--- src/rtl/irq_vector_capture.sv ---
// Synchronises an active-low 8-to-3 priority-encoder output, qualifies a stable code
// and hands it to a consumer as a true-polarity level through a req/ack handshake.
module irq_vector_capture #(
   parameter int STABLE_CYCLES = 4,
   parameter int CNT_W         = 8
) (
   input  logic             clk,
   input  logic             rst_n,
   input  logic [2:0]       enc_a,
   input  logic             enc_gs,
   input  logic             irq_ack,
   output logic             irq_req,
   output logic [2:0]       irq_level,
   output logic             irq_busy,
   output logic [CNT_W-1:0] svc_count
);

   localparam int QW = (STABLE_CYCLES > 1) ? $clog2(STABLE_CYCLES) : 1;
   localparam logic [QW-1:0] CNT_LAST = QW'(STABLE_CYCLES - 1);

   typedef enum logic [1:0] {IDLE, QUALIFY, PENDING, WAIT_RELEASE} state_t;

   state_t        state;
   logic [2:0]    a_meta, a_s;
   logic          gs_meta, gs_s;
   logic [2:0]    cand;
   logic [QW-1:0] cnt;
   logic [2:0]    code;

   assign code = ~a_s;

   // Synchronisers reset to the inactive encoder output so reset never looks like a request.
   always_ff @(posedge clk or negedge rst_n) begin
      if (!rst_n) begin
         a_meta  <= 3'b111;
         a_s     <= 3'b111;
         gs_meta <= 1'b1;
         gs_s    <= 1'b1;
      end else begin
         a_meta  <= enc_a;
         a_s     <= a_meta;
         gs_meta <= enc_gs;
         gs_s    <= gs_meta;
      end
   end

   always_ff @(posedge clk or negedge rst_n) begin
      if (!rst_n) begin
         state     <= IDLE;
         cand      <= 3'd0;
         cnt       <= '0;
         irq_req   <= 1'b0;
         irq_level <= 3'd0;
         irq_busy  <= 1'b0;
         svc_count <= '0;
      end else begin
         case (state)
            IDLE: begin
               if (!gs_s) begin
                  state    <= QUALIFY;
                  cand     <= code;
                  cnt      <= '0;
                  irq_busy <= 1'b1;
               end
            end
            QUALIFY: begin
               if (gs_s) begin
                  state    <= IDLE;
                  irq_busy <= 1'b0;
               end else if (code != cand) begin
                  cand <= code;
                  cnt  <= '0;
               end else if (cnt == CNT_LAST) begin
                  state     <= PENDING;
                  irq_level <= cand;
                  irq_req   <= 1'b1;
               end else begin
                  cnt <= cnt + 1'b1;
               end
            end
            PENDING: begin
               // Level is frozen here; a higher code is only looked at after service.
               if (irq_ack) begin
                  state     <= WAIT_RELEASE;
                  irq_req   <= 1'b0;
                  cnt       <= '0;
                  svc_count <= svc_count + 1'b1;
               end
            end
            WAIT_RELEASE: begin
               if (!gs_s) begin
                  if (code != irq_level) begin
                     state <= QUALIFY;
                     cand  <= code;
                  end
                  cnt <= '0;
               end else if (cnt == CNT_LAST) begin
                  state    <= IDLE;
                  cnt      <= '0;
                  irq_busy <= 1'b0;
               end else begin
                  cnt <= cnt + 1'b1;
               end
            end
            default: begin
               state    <= IDLE;
               irq_req  <= 1'b0;
               irq_busy <= 1'b0;
            end
         endcase
      end
   end

endmodule
--- config.mk ---
export PLATFORM = asap7
export DESIGN_NAME = irq_vector_capture
export DESIGN_NICKNAME = d
export VERILOG_FILES = /design/src/rtl/irq_vector_capture.sv
export SDC_FILE = /design/constraint.sdc
export NUM_CORES = 1
export LEC_CHECK = 0
export ABC_CLOCK_PERIOD_IN_PS = 1230
export BUFFER_PORTS_ARGS = -buffer_cell BUFx2_ASAP7_75t_R
export CAP_MARGIN = 20
export CORE_MARGIN = 3
export CORE_UTILIZATION = 35
export CORNER = WC
export DETAILED_ROUTE_END_ITERATION = 16
export SLEW_MARGIN = 20
export SYNTH_ARGS = -nofsm -noshare
export SYNTH_HDL_FRONTEND = slang
export SYNTH_SLANG_ARGS = --single-unit
--- constraint.sdc ---
# times in ps, capacitances in fF
create_clock -name clk -period 1230 [get_ports clk]
set_input_delay 123 -clock clk [delete_from_list [all_inputs] [get_ports clk]]
set_output_delay 123 -clock clk [all_outputs]
set_load 10 [all_outputs]
==> results.txt, run 1 <==
- In the routed layout, each cell is associated on average with a via count of about 5.2.
- Counting I/O delays and the setup requirement, the final critical path takes between 400 and 500 ps.
- Number of hold buffers added after CTS: 0
* Commonest cells after routing, fill and taps aside: DFFASRHQNx1 (28), TIEHIx1 (28), INVx1 (23)
- After synthesis, the largest area contributor takes up a little over half of total cell area.
* Final instance count without filler cells: around 220
* Pre-CTS setup slack: slightly below 800 ps
- TNS Setup: 0 ps
* P&R area growth vs syn: 22.4%
* Final number of hold-violating endpoints: 0
- Worst slack on hold paths: around 28 ps
- For this run, the detailed router's first-pass iteration total came to 2.
- Max Cap Viol: 0
* DIE WIDTH: approximately 13 um
* Post-layout util: ~46%
* Half-perimeter wire length of the detailed placement result: between 200 and 300 um
* Critical path class: register to register
- After synthesis the cells add up to 19.3 um2.
* Core Region: between 50 and 60 um2
* Main area contributors after synthesis: DFFASRHQNx1 (55%), AO21x1 (6.3%), XNOR2x2 (5.8%)
- Unique masters post-synth: 27
- Once detail routing completed, the nets flagged for antenna violations numbered 0.
* N_diodes: 0
- Slew headroom: between 30% and 40%
* Placed Instances: between 200 and 250
* Maximum fanout along the worst path: 8
- Count of fill cells added during filler insertion: 268
- At the worst endpoint, the required time is 1291 ps.
* Routability-driven placement congestion ratio: roughly 0.5
- Total Routed Length: around 330 um
- The initialized floorplan defines 26 standard-cell rows.
- After clock tree synthesis, the setup repair step added 0 buffers.
- R2R setup slack: between 700 and 800 ps
- Result of the run: finished clean
- Cells with a size suffix above 1 make up between 20% and 30% of the layout.
* Drt wl/cell: ~1.5 um
- Startpoint class of the critical path: register
* Sequential Area: between 10 and 15 um2
* Number of buffers created by CTS: 3
* Area used by multi-input combinational logic: 7.46 um2
- At the pin with the least slew margin, the transition time is between 200 and 250 ps.
- The clock passes through at most 2 buffers.
- Synthesis produced 122 cells.
* Clock transition at path regs: about 75 ps
- Power Dens Cells: between 1500 and 2000 mW/mm2
- Cell count of the worst hold path: 1
* Destination of the worst hold path: gs_meta
- Smallest setup slack after layout: 774 ps
- TritonCTS clock tree: built
- Clock sink count: 28
* # IOs: 20
- Total leakage power: roughly 200 nW
- Total track usage: around 2.4%
* Total overflow reported by the global router: 0
- Iter 0 DRT Violations: 18
- The via count of the first global-routing pass came to 1,147.
- On the final layout, the worst clock skew is between 10 and 15 ps.
* Area of the die: 180 um2
- Of the synthesized area, sequential elements account for ~55%.
- Setup violations remaining at the end of the flow were counted as 0.
- Synth Area per Inst: roughly 0.16 um2
- The first global-routing pass estimated between 500 and 600 um of wire.
* Via count: 1,166
* Setup repair after global routing missed its margin: false
- The final max-slew violation count is 0.
* DIE HEIGHT: 13.4 um
- Cell Area, Placed: ~23 um2
* Final worst-path cycle share: 37.0%
* Yosys synthesis warning count: 1
- In this run the clock root is driven by a BUFx2.
- The endpoint identified for the worst register-to-register timing path is svc_count[7].
- For the worst setup path, the data arrival time is just over 500 ps.
- Once the floorplan was initialized, standard cells occupied 37.2% of the core.
* HP Start: enc_gs
* Maximum ir drop on the vdd rail: about 0.00037 V
- Largest area contributor in the synthesized netlist: DFFASRHQNx1
* Count of unresolved DRC violations after routing: 0
* Critical R2R Launch: state[0]
- Post-layout net count: about 180
- Type of destination of the critical path: register
* Maximum number of pins on one net before global-route repair: 29
* Register bit total from synthesis: 28
- Static timing analysis puts the maximum clock frequency at 2.19 GHz.
- Once the clock tree was built, the resizer swapped 0 gates to a different size.
- Port Buffers: 19
- CTS built an H-tree with a depth of 1.
- Measured in cells, the most critical reg-to-reg path has a length of 5.
* Type of the tightest min-delay check: input port to register
* Total non-filler cell area in the finished layout: ~24 um2
- Latest clock arrival within the worst-skew pair: 79 ps
- Design Power: 0.0363 mW
## state kept, by name, indices dropped and copies added (netlist names)
signal     cells
a_meta         3
a_s            3
cand           3
cnt            2
gs_meta        1
gs_s           1
irq_busy       1
irq_level      3
irq_req        1
state          2
svc_count      8
## layer usage
layer  up-vias  global-route usage (%)  wire, um
M1         459                       -         -
M6           0                       0         0
M5           2                    1.03        17
M7           -                       0         0
M4          16                    1.69        42
M3          53                    4.29       150
M2         636                    4.86       121
## how the worst max path moves through the flow
| stage | startpoint | end | slack, ps | cells past startpoint |
|---|---|---|---|---|
| finish | state[0] | svc_count[7] | 774 | 5 |
| global route | state[0] | svc_count[7] | 763 | 5 |
| CTS | state[0] | svc_count[7] | 774 | 5 |
| detailed placement | irq_ack | svc_count[7] | 774 | 6 |
| global placement | irq_ack | svc_count[7] | 775 | 6 |
| floorplan | state[0] | svc_count[7] | 797 | 5 |
## worst max-delay path: stages (launching register included)
cell and delay (ps):
DFFASRHQNx1 141, INVx2 42, OR5x2 94, OR4x2 83
OR3x1 59, XNOR2x1 20
## where the power goes
part / leakage, nW / switching [mW] / internal [mW] / total [mW]
clock network: 6.13 / 0.00614 / 0.00412 / 0.0103
logic: 128 / 0.00467 / 0.00302 / 0.00782
registers: 66.3 / 0.00122 / 0.0170 / 0.0182
## cells by family after synthesis
logic type                after synthesis  share of synthesized area [%]
AOI/OAI and AO/OA                      28                           14.9
DFF                                    28                           54.9
and+or+nand+nor                        29                           14.5
buffers and inverters                  25                           6.26
other                                   1                          0.226
xor gates and xnor gates               11                           9.20
## synth_stat cells
master	instances
INVx2	1
AO22x1	1
TIEHIx1	1
NAND2x1	6
NOR3x1	2
OAI21x1	3
XNOR2x1	1
OR4x1	1
OAI22x1	1
OA211x2	2
OR2x2	1
OR3x1	5
AND5x1	1
AO21x1	14
AND2x2	5
XNOR2x2	7
AOI21x1	1
NOR2x1	4
AOI211x1	1
OR5x2	1
INVx1	23
DFFASRHQNx1	28
OR4x2	1
OA21x2	5
BUFx6f	1
XOR2x2	3
AND3x1	2
## layout make-up
cell class	instances	share of cell area, %
clock buffers	4	1.66
inverters	24	4.50
multi-input cells	68	31.5
flip-flops and latches	28	44.9
well taps	52	6.41
tie cells	28	5.18
repair buffers	19	5.85
No activity file was read; power rests on OpenSTA's default activity.
==> inputs of run 2 (changes only) <==
--- a/config.mk
+++ b/config.mk
@@ -5,7 +5,7 @@
 export SDC_FILE = /design/constraint.sdc
 export NUM_CORES = 1
 export LEC_CHECK = 0
-export ABC_CLOCK_PERIOD_IN_PS = 1230
+export ABC_CLOCK_PERIOD_IN_PS = 450
 export BUFFER_PORTS_ARGS = -buffer_cell BUFx2_ASAP7_75t_R
 export CAP_MARGIN = 20
 export CORE_MARGIN = 3
==> constraint.sdc (replaced) <==
# times in ps, capacitances in fF
create_clock -name clk -period 450 [get_ports clk]
set_input_delay 45 -clock clk [delete_from_list [all_inputs] [get_ports clk]]
set_output_delay 45 -clock clk [all_outputs]
set_load 10 [all_outputs]
==> results.txt, run 2 (synthesis results as in run 1) <==
* Slew headroom: 35.9% (was 31.5%)
- Clock transition at path regs: 78 ps (was 75 ps)
- Largest register FFs: 8 (unchanged)
* Number of buffers created by CTS: 3 (unchanged)
- Max Cap Viol: 0 (unchanged)
- The power density normalized to cell area came to 3910 mW/mm2 (was 1540 mW/mm2).
- Leading cell type in the layout, fill and taps excluded: BUFx2
- Delay contributed by the slowest stage of the critical path: 123 ps (was 141 ps)
- Transition at the pin with the smallest max-transition slack: 205 ps (was 219 ps)
* Via count: 1,272 (was 1,166)
* Register containing the most flip-flops in the final layout: svc_count (unchanged)
- The data arrival time of the worst path came to 465 ps (was 517 ps).
- # IOs: 20 (unchanged)
* Critical path class: register to register (unchanged)
- CP delay by family, top: flip-flops (was simple AND/OR/NAND/NOR gates)
* Vias in the first global route: 1,218 (was 1,147)
- The final standard cell area without fillers came to 24.8 um2 (was 23.7 um2).
* Port Buffers: 19 (unchanged)
- Post-cts gate resize count: 0 (unchanged)
- The cell-internal power is 0.0622 mW (was 0.0241 mW).
- Startpoint class of the critical path: register (unchanged)
- Total overflow reported by the global router: 0 (unchanged)
* Clock share of power: 25.0% (was 28.3%)
* Global-route track usage on M3: 5.11% (was 4.29%)
- Row cnt: 26 (unchanged)
- The pin count of the biggest net entering global routing is 29 (unchanged).
- The static leakage was 217 nW (was 201 nW).
- The summed negative setup slack over all endpoints was 0 ps (unchanged).
- The switching share of power came to 35.6% (was 33.1%).
* Type of the tightest min-delay check: input port to async pin (was input port to register)
- Count of unresolved DRC violations after routing: 0 (unchanged)
- Clock sink count: 28 (unchanged)
- The area used by sequential logic in the layout is 10.6 um2 (unchanged).
- Average via count per standard cell: 5.30 (was 5.23)
- Core Region: 51.9 um2 (unchanged)
* Number of hold buffers added after CTS: 13 (was 0)
* Count of final max-slew check failures: 0 (unchanged)
- Latest clock arrival within the worst-skew pair: 79 ps (about the same)
* Commonest cells after routing, fill and taps aside: BUFx2 (39), DFFASRHQNx1 (28), TIEHIx1 (28) (was DFFASRHQNx1 (28), TIEHIx1 (28), INVx1 (23))
- The sequential power share came to 50.8% (was 50.2%).
- Result of the run: finished clean (unchanged)
* DIE WIDTH: 13.4 um (unchanged)
- Setup repair after global routing missed its margin: false (unchanged).
* Routability-driven placement congestion ratio: 0.503 (about the same)
* Area of the die: 180 um2 (unchanged)
- Required time of the critical path: 513 ps (was 1291 ps)
* Number of nets still failing antenna checks after routing: 0 (unchanged)
- Drt wl/cell: 1.51 um (was 1.48 um)
- Fraction of final layout cells with drive strength greater than 1: 35.1% (was 28.7%)
- Global route hottest layer: M3 (was M2)
* Number of setup violations in the final report: 0 (unchanged)
- The number of buffers on the longest clock path came to 2 (unchanged).
- The CTS tree was built (unchanged).
- The capturing element type of the critical path was a register (unchanged).
- Cell Area, Placed: 23.6 um2 (was 23.3 um2)
* Count of fill cells added during filler insertion: 283 (was 268)
- The power dissipated by switching net loads came to 0.0346 mW (was 0.0120 mW).
* Maximum level of the CTS H-tree: 1 (unchanged)
- Proportion of power drawn by combinational gates: 24.3% (was 21.5%)
* Buffer cell driving the clock tree root: BUFx2 (unchanged)
- The startpoint of the most critical setup path was cand[0] (was state[0]).
- Number of buffers and inverters on the critical path: 0 (was 1)
- The iteration count of the initial detailed-routing pass was 2 (unchanged).
- Area used by multi-input combinational logic: 7.46 um2 (unchanged)
- The peak fanout along the critical path was 4 (was 8).
- The source of the worst register-to-register timing path is cand[0] (was state[0]).
- The clock period minus final worst setup slack is 402 ps (was 456 ps).
- Max frequency: 2.49 GHz (was 2.19 GHz)
- CP cell instances: XNOR2x2, OR4x1, OA211x2, OAI22x1, AO21x1 (was INVx2, OR5x2, OR4x2, OR3x1, XNOR2x1)
- N_diodes: 0 (unchanged)
* M4 GRT Util: 1.65% (was 1.69%)
- The total track usage came to 2.55% (was 2.41%).
* Global routing usage on M2: 4.86% (about the same)
- The y dimension of the die came to 13.4 um (unchanged).
* Slowest stage cell on the critical path: DFFASRHQNx1 (unchanged)
* Total Routed Length: 362 um (was 331 um)
* Worst slack on hold paths: 11.3 ps (was 28.2 ps)
* Final worst-path cycle share: 89.3% (was 37.0%)
- Clock skew: 9.12 ps (was 10.8 ps)
- The maximum resistive drop on vdd is 0.00110 V (was 0.000374 V).
* Post-layout net count: 196 (was 179)
- The wire length of the first global-routing pass came to 591 um (was 558 um).
- Half-perimeter wire length of the detailed placement result: 273 um (was 258 um)
* Starting utilization of the core area: 37.2% (unchanged)
* Postcts setup bufs: 0 (unchanged)
- Iter 0 DRT Violations: 52 (was 18)
* P&R area growth vs syn: 28.3% (was 22.4%)
- Final number of hold-violating endpoints: 0 (unchanged)
## run 2: cell count changes in the layout (fill, tap and decap cells not counted), sizes merged
cell / change
BUF: +16
INV: +1
## run 2: routing by layer
metal  wire, um  part of all wire [%]  vias up
M7            0                     0        -
M6            0                     0        0
M5           14                   3.9        2
M4           35                   9.7       16
M3          178                    49       45
M2          133                    37      716
M1            -                     -      493
## run 2: area by class of cell
type | instances | area share (%)
Timing Repair Buffer | 36 | 10.6
Tap cell | 52 | 6.11
Clock buffer | 3 | 0.882
Sequential cell | 28 | 42.8
Inverter | 24 | 4.29
Clock inverter | 1 | 0.294
Tie cell | 28 | 4.94
Multi-Input combinational cell | 68 | 30.1
## run 2: final timing paths
kind | endpoint | slack [ps] | cells after the start
min in group clk | irq_req | 16 | 3
setup reg to reg | cnt[1] | 48 | 5
max in group asynchronous | gs_s | 339 | 2
hold reg to reg | a_s[2] | 65 | 1
setup / recovery | cnt[1] | 48 | 5
hold / removal | cnt[1] | 11 | 2
## run 2: power groups by stage
stage	combinational, mW	sequential [mW]	clock [mW]
6_report	0.0235	0.0493	0.0242
5_1_grt	0.0249	0.0496	0.0264
4_1_cts	0.0237	0.0493	0.0247
3_5_place_dp	0.0221	0.0506	0
3_3_place_gp	0.0220	0.0505	0
2_1_floorplan	0.0171	0.0506	0
## run 2: stage by stage
| step | worst slack, ps | instances | power [mW] | utilization [%] |
|---|---|---|---|---|
| after global routing | 37.4 | 240 | 0.101 | 47.8 |
| after global placement | 62.1 | 223 | 0.0724 | 45.4 |
| after CTS | 48.6 | 240 | 0.0976 | 47.8 |
| after detailed placement | 52.1 | 223 | 0.0728 | 45.4 |
| final | 48.0 | 240 | 0.0970 | 47.8 |
| after floorplan | 17.4 | 149 | 0.0677 | - |
==> inputs of run 3 (changes only) <==
--- a/config.mk
+++ b/config.mk
@@ -5,7 +5,7 @@
 export SDC_FILE = /design/constraint.sdc
 export NUM_CORES = 1
 export LEC_CHECK = 0
-export ABC_CLOCK_PERIOD_IN_PS = 450
+export ABC_CLOCK_PERIOD_IN_PS = 335
 export BUFFER_PORTS_ARGS = -buffer_cell BUFx2_ASAP7_75t_R
 export CAP_MARGIN = 20
 export CORE_MARGIN = 3
==> constraint.sdc (replaced) <==
# times in ps, capacitances in fF
create_clock -name clk -period 335 [get_ports clk]
set_input_delay 16.75 -clock clk [delete_from_list [all_inputs] [get_ports clk]]
set_output_delay 16.75 -clock clk [all_outputs]
set_load 10 [all_outputs]
==> results.txt, run 3 (synthesis results as in run 1) <==
- Result of the run: finished with violations (was finished clean)
- Power Dens Cells: 4790 mW/mm2 (was 3910 mW/mm2)
- Final number of hold-violating endpoints: 0 (unchanged)
- The cell chosen for the clock root is BUFx2 (unchanged).
* Half-perimeter wire length of the detailed placement result: 301 um (was 273 um)
* First-pass DRT Iterations: 4 (was 2)
- Crit-path most repeated cell: AO21x1
- Total Routed Length: 408 um (was 362 um)
* Maximum level of the CTS H-tree: 1 (unchanged)
- The post-route fraction of the period consumed by the critical path is 115% (was 89.3%).
- Arrival time worst endpoint: 461 ps (was 465 ps)
- Total leakage power: 285 nW (was 217 nW)
- The count of buffer and inverter cells on the critical path was 1 (was 0).
- Via count: 1,428 (was 1,272)
- Commonest cells after routing, fill and taps aside: BUFx2 (54), DFFASRHQNx1 (28), TIEHIx1 (28) (was BUFx2 (39), DFFASRHQNx1 (28), TIEHIx1 (28))
* DIE HEIGHT: 13.4 um (unchanged)
* Number of nets still failing antenna checks after routing: 0 (unchanged)
- The number of top-level pins is 20 (unchanged).
- Clock skew: 7.76 ps (was 9.12 ps)
- The cell with the biggest individual delay on the critical path is DFFASRHQNx1 (unchanged).
* Total track usage: 2.78% (was 2.55%)
* DIE WIDTH: 13.4 um (unchanged)
- Critical path class: register to register (unchanged)
- Transition at the pin with the smallest max-transition slack: 146 ps (was 205 ps)
* Required time of the critical path: 412 ps (was 513 ps)
- The number of buffers inserted during clock tree synthesis is 3 (unchanged).
* Average via count per standard cell: 5.29 (was 5.30)
- The dominant delay contributor by cell family on the critical path is flip-flops (unchanged).
- The area growth from synthesis to layout was 44.1% (was 28.3%).
- The final estimated routing congestion in global placement was 0.526 (was 0.503).
- Count of unresolved DRC violations after routing: 0 (unchanged)
- The via count of the first global-routing pass came to 1,378 (was 1,218).
- Max Cap Viol: 0 (unchanged)
- The register with the most flip-flops is svc_count (unchanged).
- The count of inserted antenna diode cells is 0 (unchanged).
- CP cell instances: XNOR2x2, OR4x1, BUFx6f, AO21x1, AO21x1, AO21x1 (was XNOR2x2, OR4x1, OA211x2, OAI22x1, AO21x1).
- Wire length on M4: 45 um (was 35 um)
- Clk buf depth: 2 (unchanged)
- Maximum ir drop on the vdd rail: 0.00151 V (was 0.00110 V)
- Area of the die: 180 um2 (unchanged)
* Slew headroom: 54.5% (was 35.9%)
* Type of the tightest min-delay check: input port to register (was input port to async pin)
- The clock-pin slew reported for the worst setup and hold paths after clock tree synthesis came to 69 ps (was 78 ps).
- The smallest hold slack was 6.01 ps (was 11.3 ps).
- Total overflow reported by the global router: 0 (unchanged)
* Largest register FFs: 8 (unchanged)
* Post-layout net count: 227 (was 196)
- Latest clock arrival within the worst-skew pair: 75 ps (was 79 ps)
- The violation count after the first detailed-route iteration came to 35 (was 52).
- The final reports fail on negative setup slack.
- Max frequency: 2.60 GHz (was 2.49 GHz)
* Startpoint class of the critical path: register (unchanged)
- Post-layout util: 53.6% (was 47.8%)
* M3 routed WL: 210 um (was 178 um)
- Clock sink count: 28 (unchanged)
- Global-route wire length before repair: 646 um (was 591 um)
* Maximum number of pins on one net before global-route repair: 21 (was 29)
- The layout cell share with drive strength beyond 1 came to 46.3% (was 35.1%).
* Row cnt: 26 (unchanged)
- The M2 wire length is 141 um (was 133 um).
* Highest signal layer in the routed design: M5
- TritonCTS clock tree: built (unchanged)
- Leading cell type in the layout, fill and taps excluded: BUFx2 (unchanged)
* Minimum period implied by the final worst setup slack: 384 ps (was 402 ps)
* Maximum fanout along the worst path: 3 (was 4)
- Setup repair after global routing missed its margin: true (was false).
* Drt wl/cell: 1.51 um (about the same)
- Number of setup violations in the final report: 15 (was 0)
* Smallest setup slack after layout: -49.1 ps (was 48.0 ps)
- The capturing element type of the critical path is a register (unchanged).
- The count of input and output buffers was 19 (unchanged).
- Starting utilization of the core area: 37.2% (unchanged)
- Delay contributed by the slowest stage of the critical path: 113 ps (was 123 ps)
- Count of final max-slew check failures: 0 (unchanged)
- The area of the core is 51.9 um2 (unchanged).
run 3: cell types whose count changed in the layout (fill, tap and decap cells not counted), moves of 2 or more:
cell,previous run,this run
BUFx3,0,12
INVx1,23,21
BUFx6f,0,4
BUFx2,39,54
run 3: worst register-to-register path, delay by kind of cell (launching register included):
kind / cells / stage delay (ps)
flops: 1 / 113
simple gates: 1 / 72
xor+xnor: 1 / 66
compound gates: 3 / 98
buf+inv: 1 / 36
run 3: area by class of cell:
class,instances,area (um2)
tie,28,1.22
sequential,28,10.6
inverter,24,1.11
clock buffer,3,0.219
timing repair buffer,67,5.35
fill,272,24.1
tap,52,1.52
multi-input combinational,68,7.83
run 3: final timing paths:
| path | startpoint | to | slack (ps) | cells after the start |
|---|---|---|---|---|
| setup / recovery | a_s[1] | state[1] | -49 | 6 |
| hold / removal | enc_a[2] | a_meta[2] | 6 | 4 |
| setup reg to reg | a_s[1] | state[1] | -49 | 6 |
| hold reg to reg | a_meta[2] | a_s[2] | 65 | 1 |
| max in group asynchronous | rst_n | svc_count[2] | 198 | 5 |
| min in group asynchronous | rst_n | a_s[2] | 7 | 4 |
run 3: timing repair:
item	in CTS	in global routing
endpoints found under the setup margin	15	23
pin swaps	15	7
endpoints found under the hold margin	32	0
setup buffers	5	2
hold buffers	16	0
resized for setup	13	11
run 3: layer usage:
layer | vias up | global-route usage [%]
M1 | 554 | -
M2 | 797 | 5.21
M3 | 60 | 6.05
M4 | 17 | 1.49
M5 | 0 | 0.647
M6 | 0 | 0
M7 | - | 0
run 3: per-stage QoR:
stage	cells	area (um2)	TNS [ps]	setup slack (ps)	power, mW
floorplan	149	20.5	-531	-97.2	0.0909
global placement	245	25.2	-502	-46.5	0.101
detailed placement	245	25.2	-570	-52.5	0.101
CTS	269	27.6	-597	-50.0	0.134
global route	270	27.9	-738	-57.2	0.138
finish	270	27.9	-582	-49.1	0.133
run 3: report_power, final:
| part | switching [mW] | total, mW | internal, mW | leakage, nW |
|---|---|---|---|---|
| sequential | 0.00263 | 0.0649 | 0.0622 | 66.3 |
| clock | 0.0218 | 0.0291 | 0.00731 | 2.83 |
| combinational | 0.0217 | 0.0393 | 0.0173 | 215 |
| total | 0.0462 | 0.133 | 0.0869 | 285 |
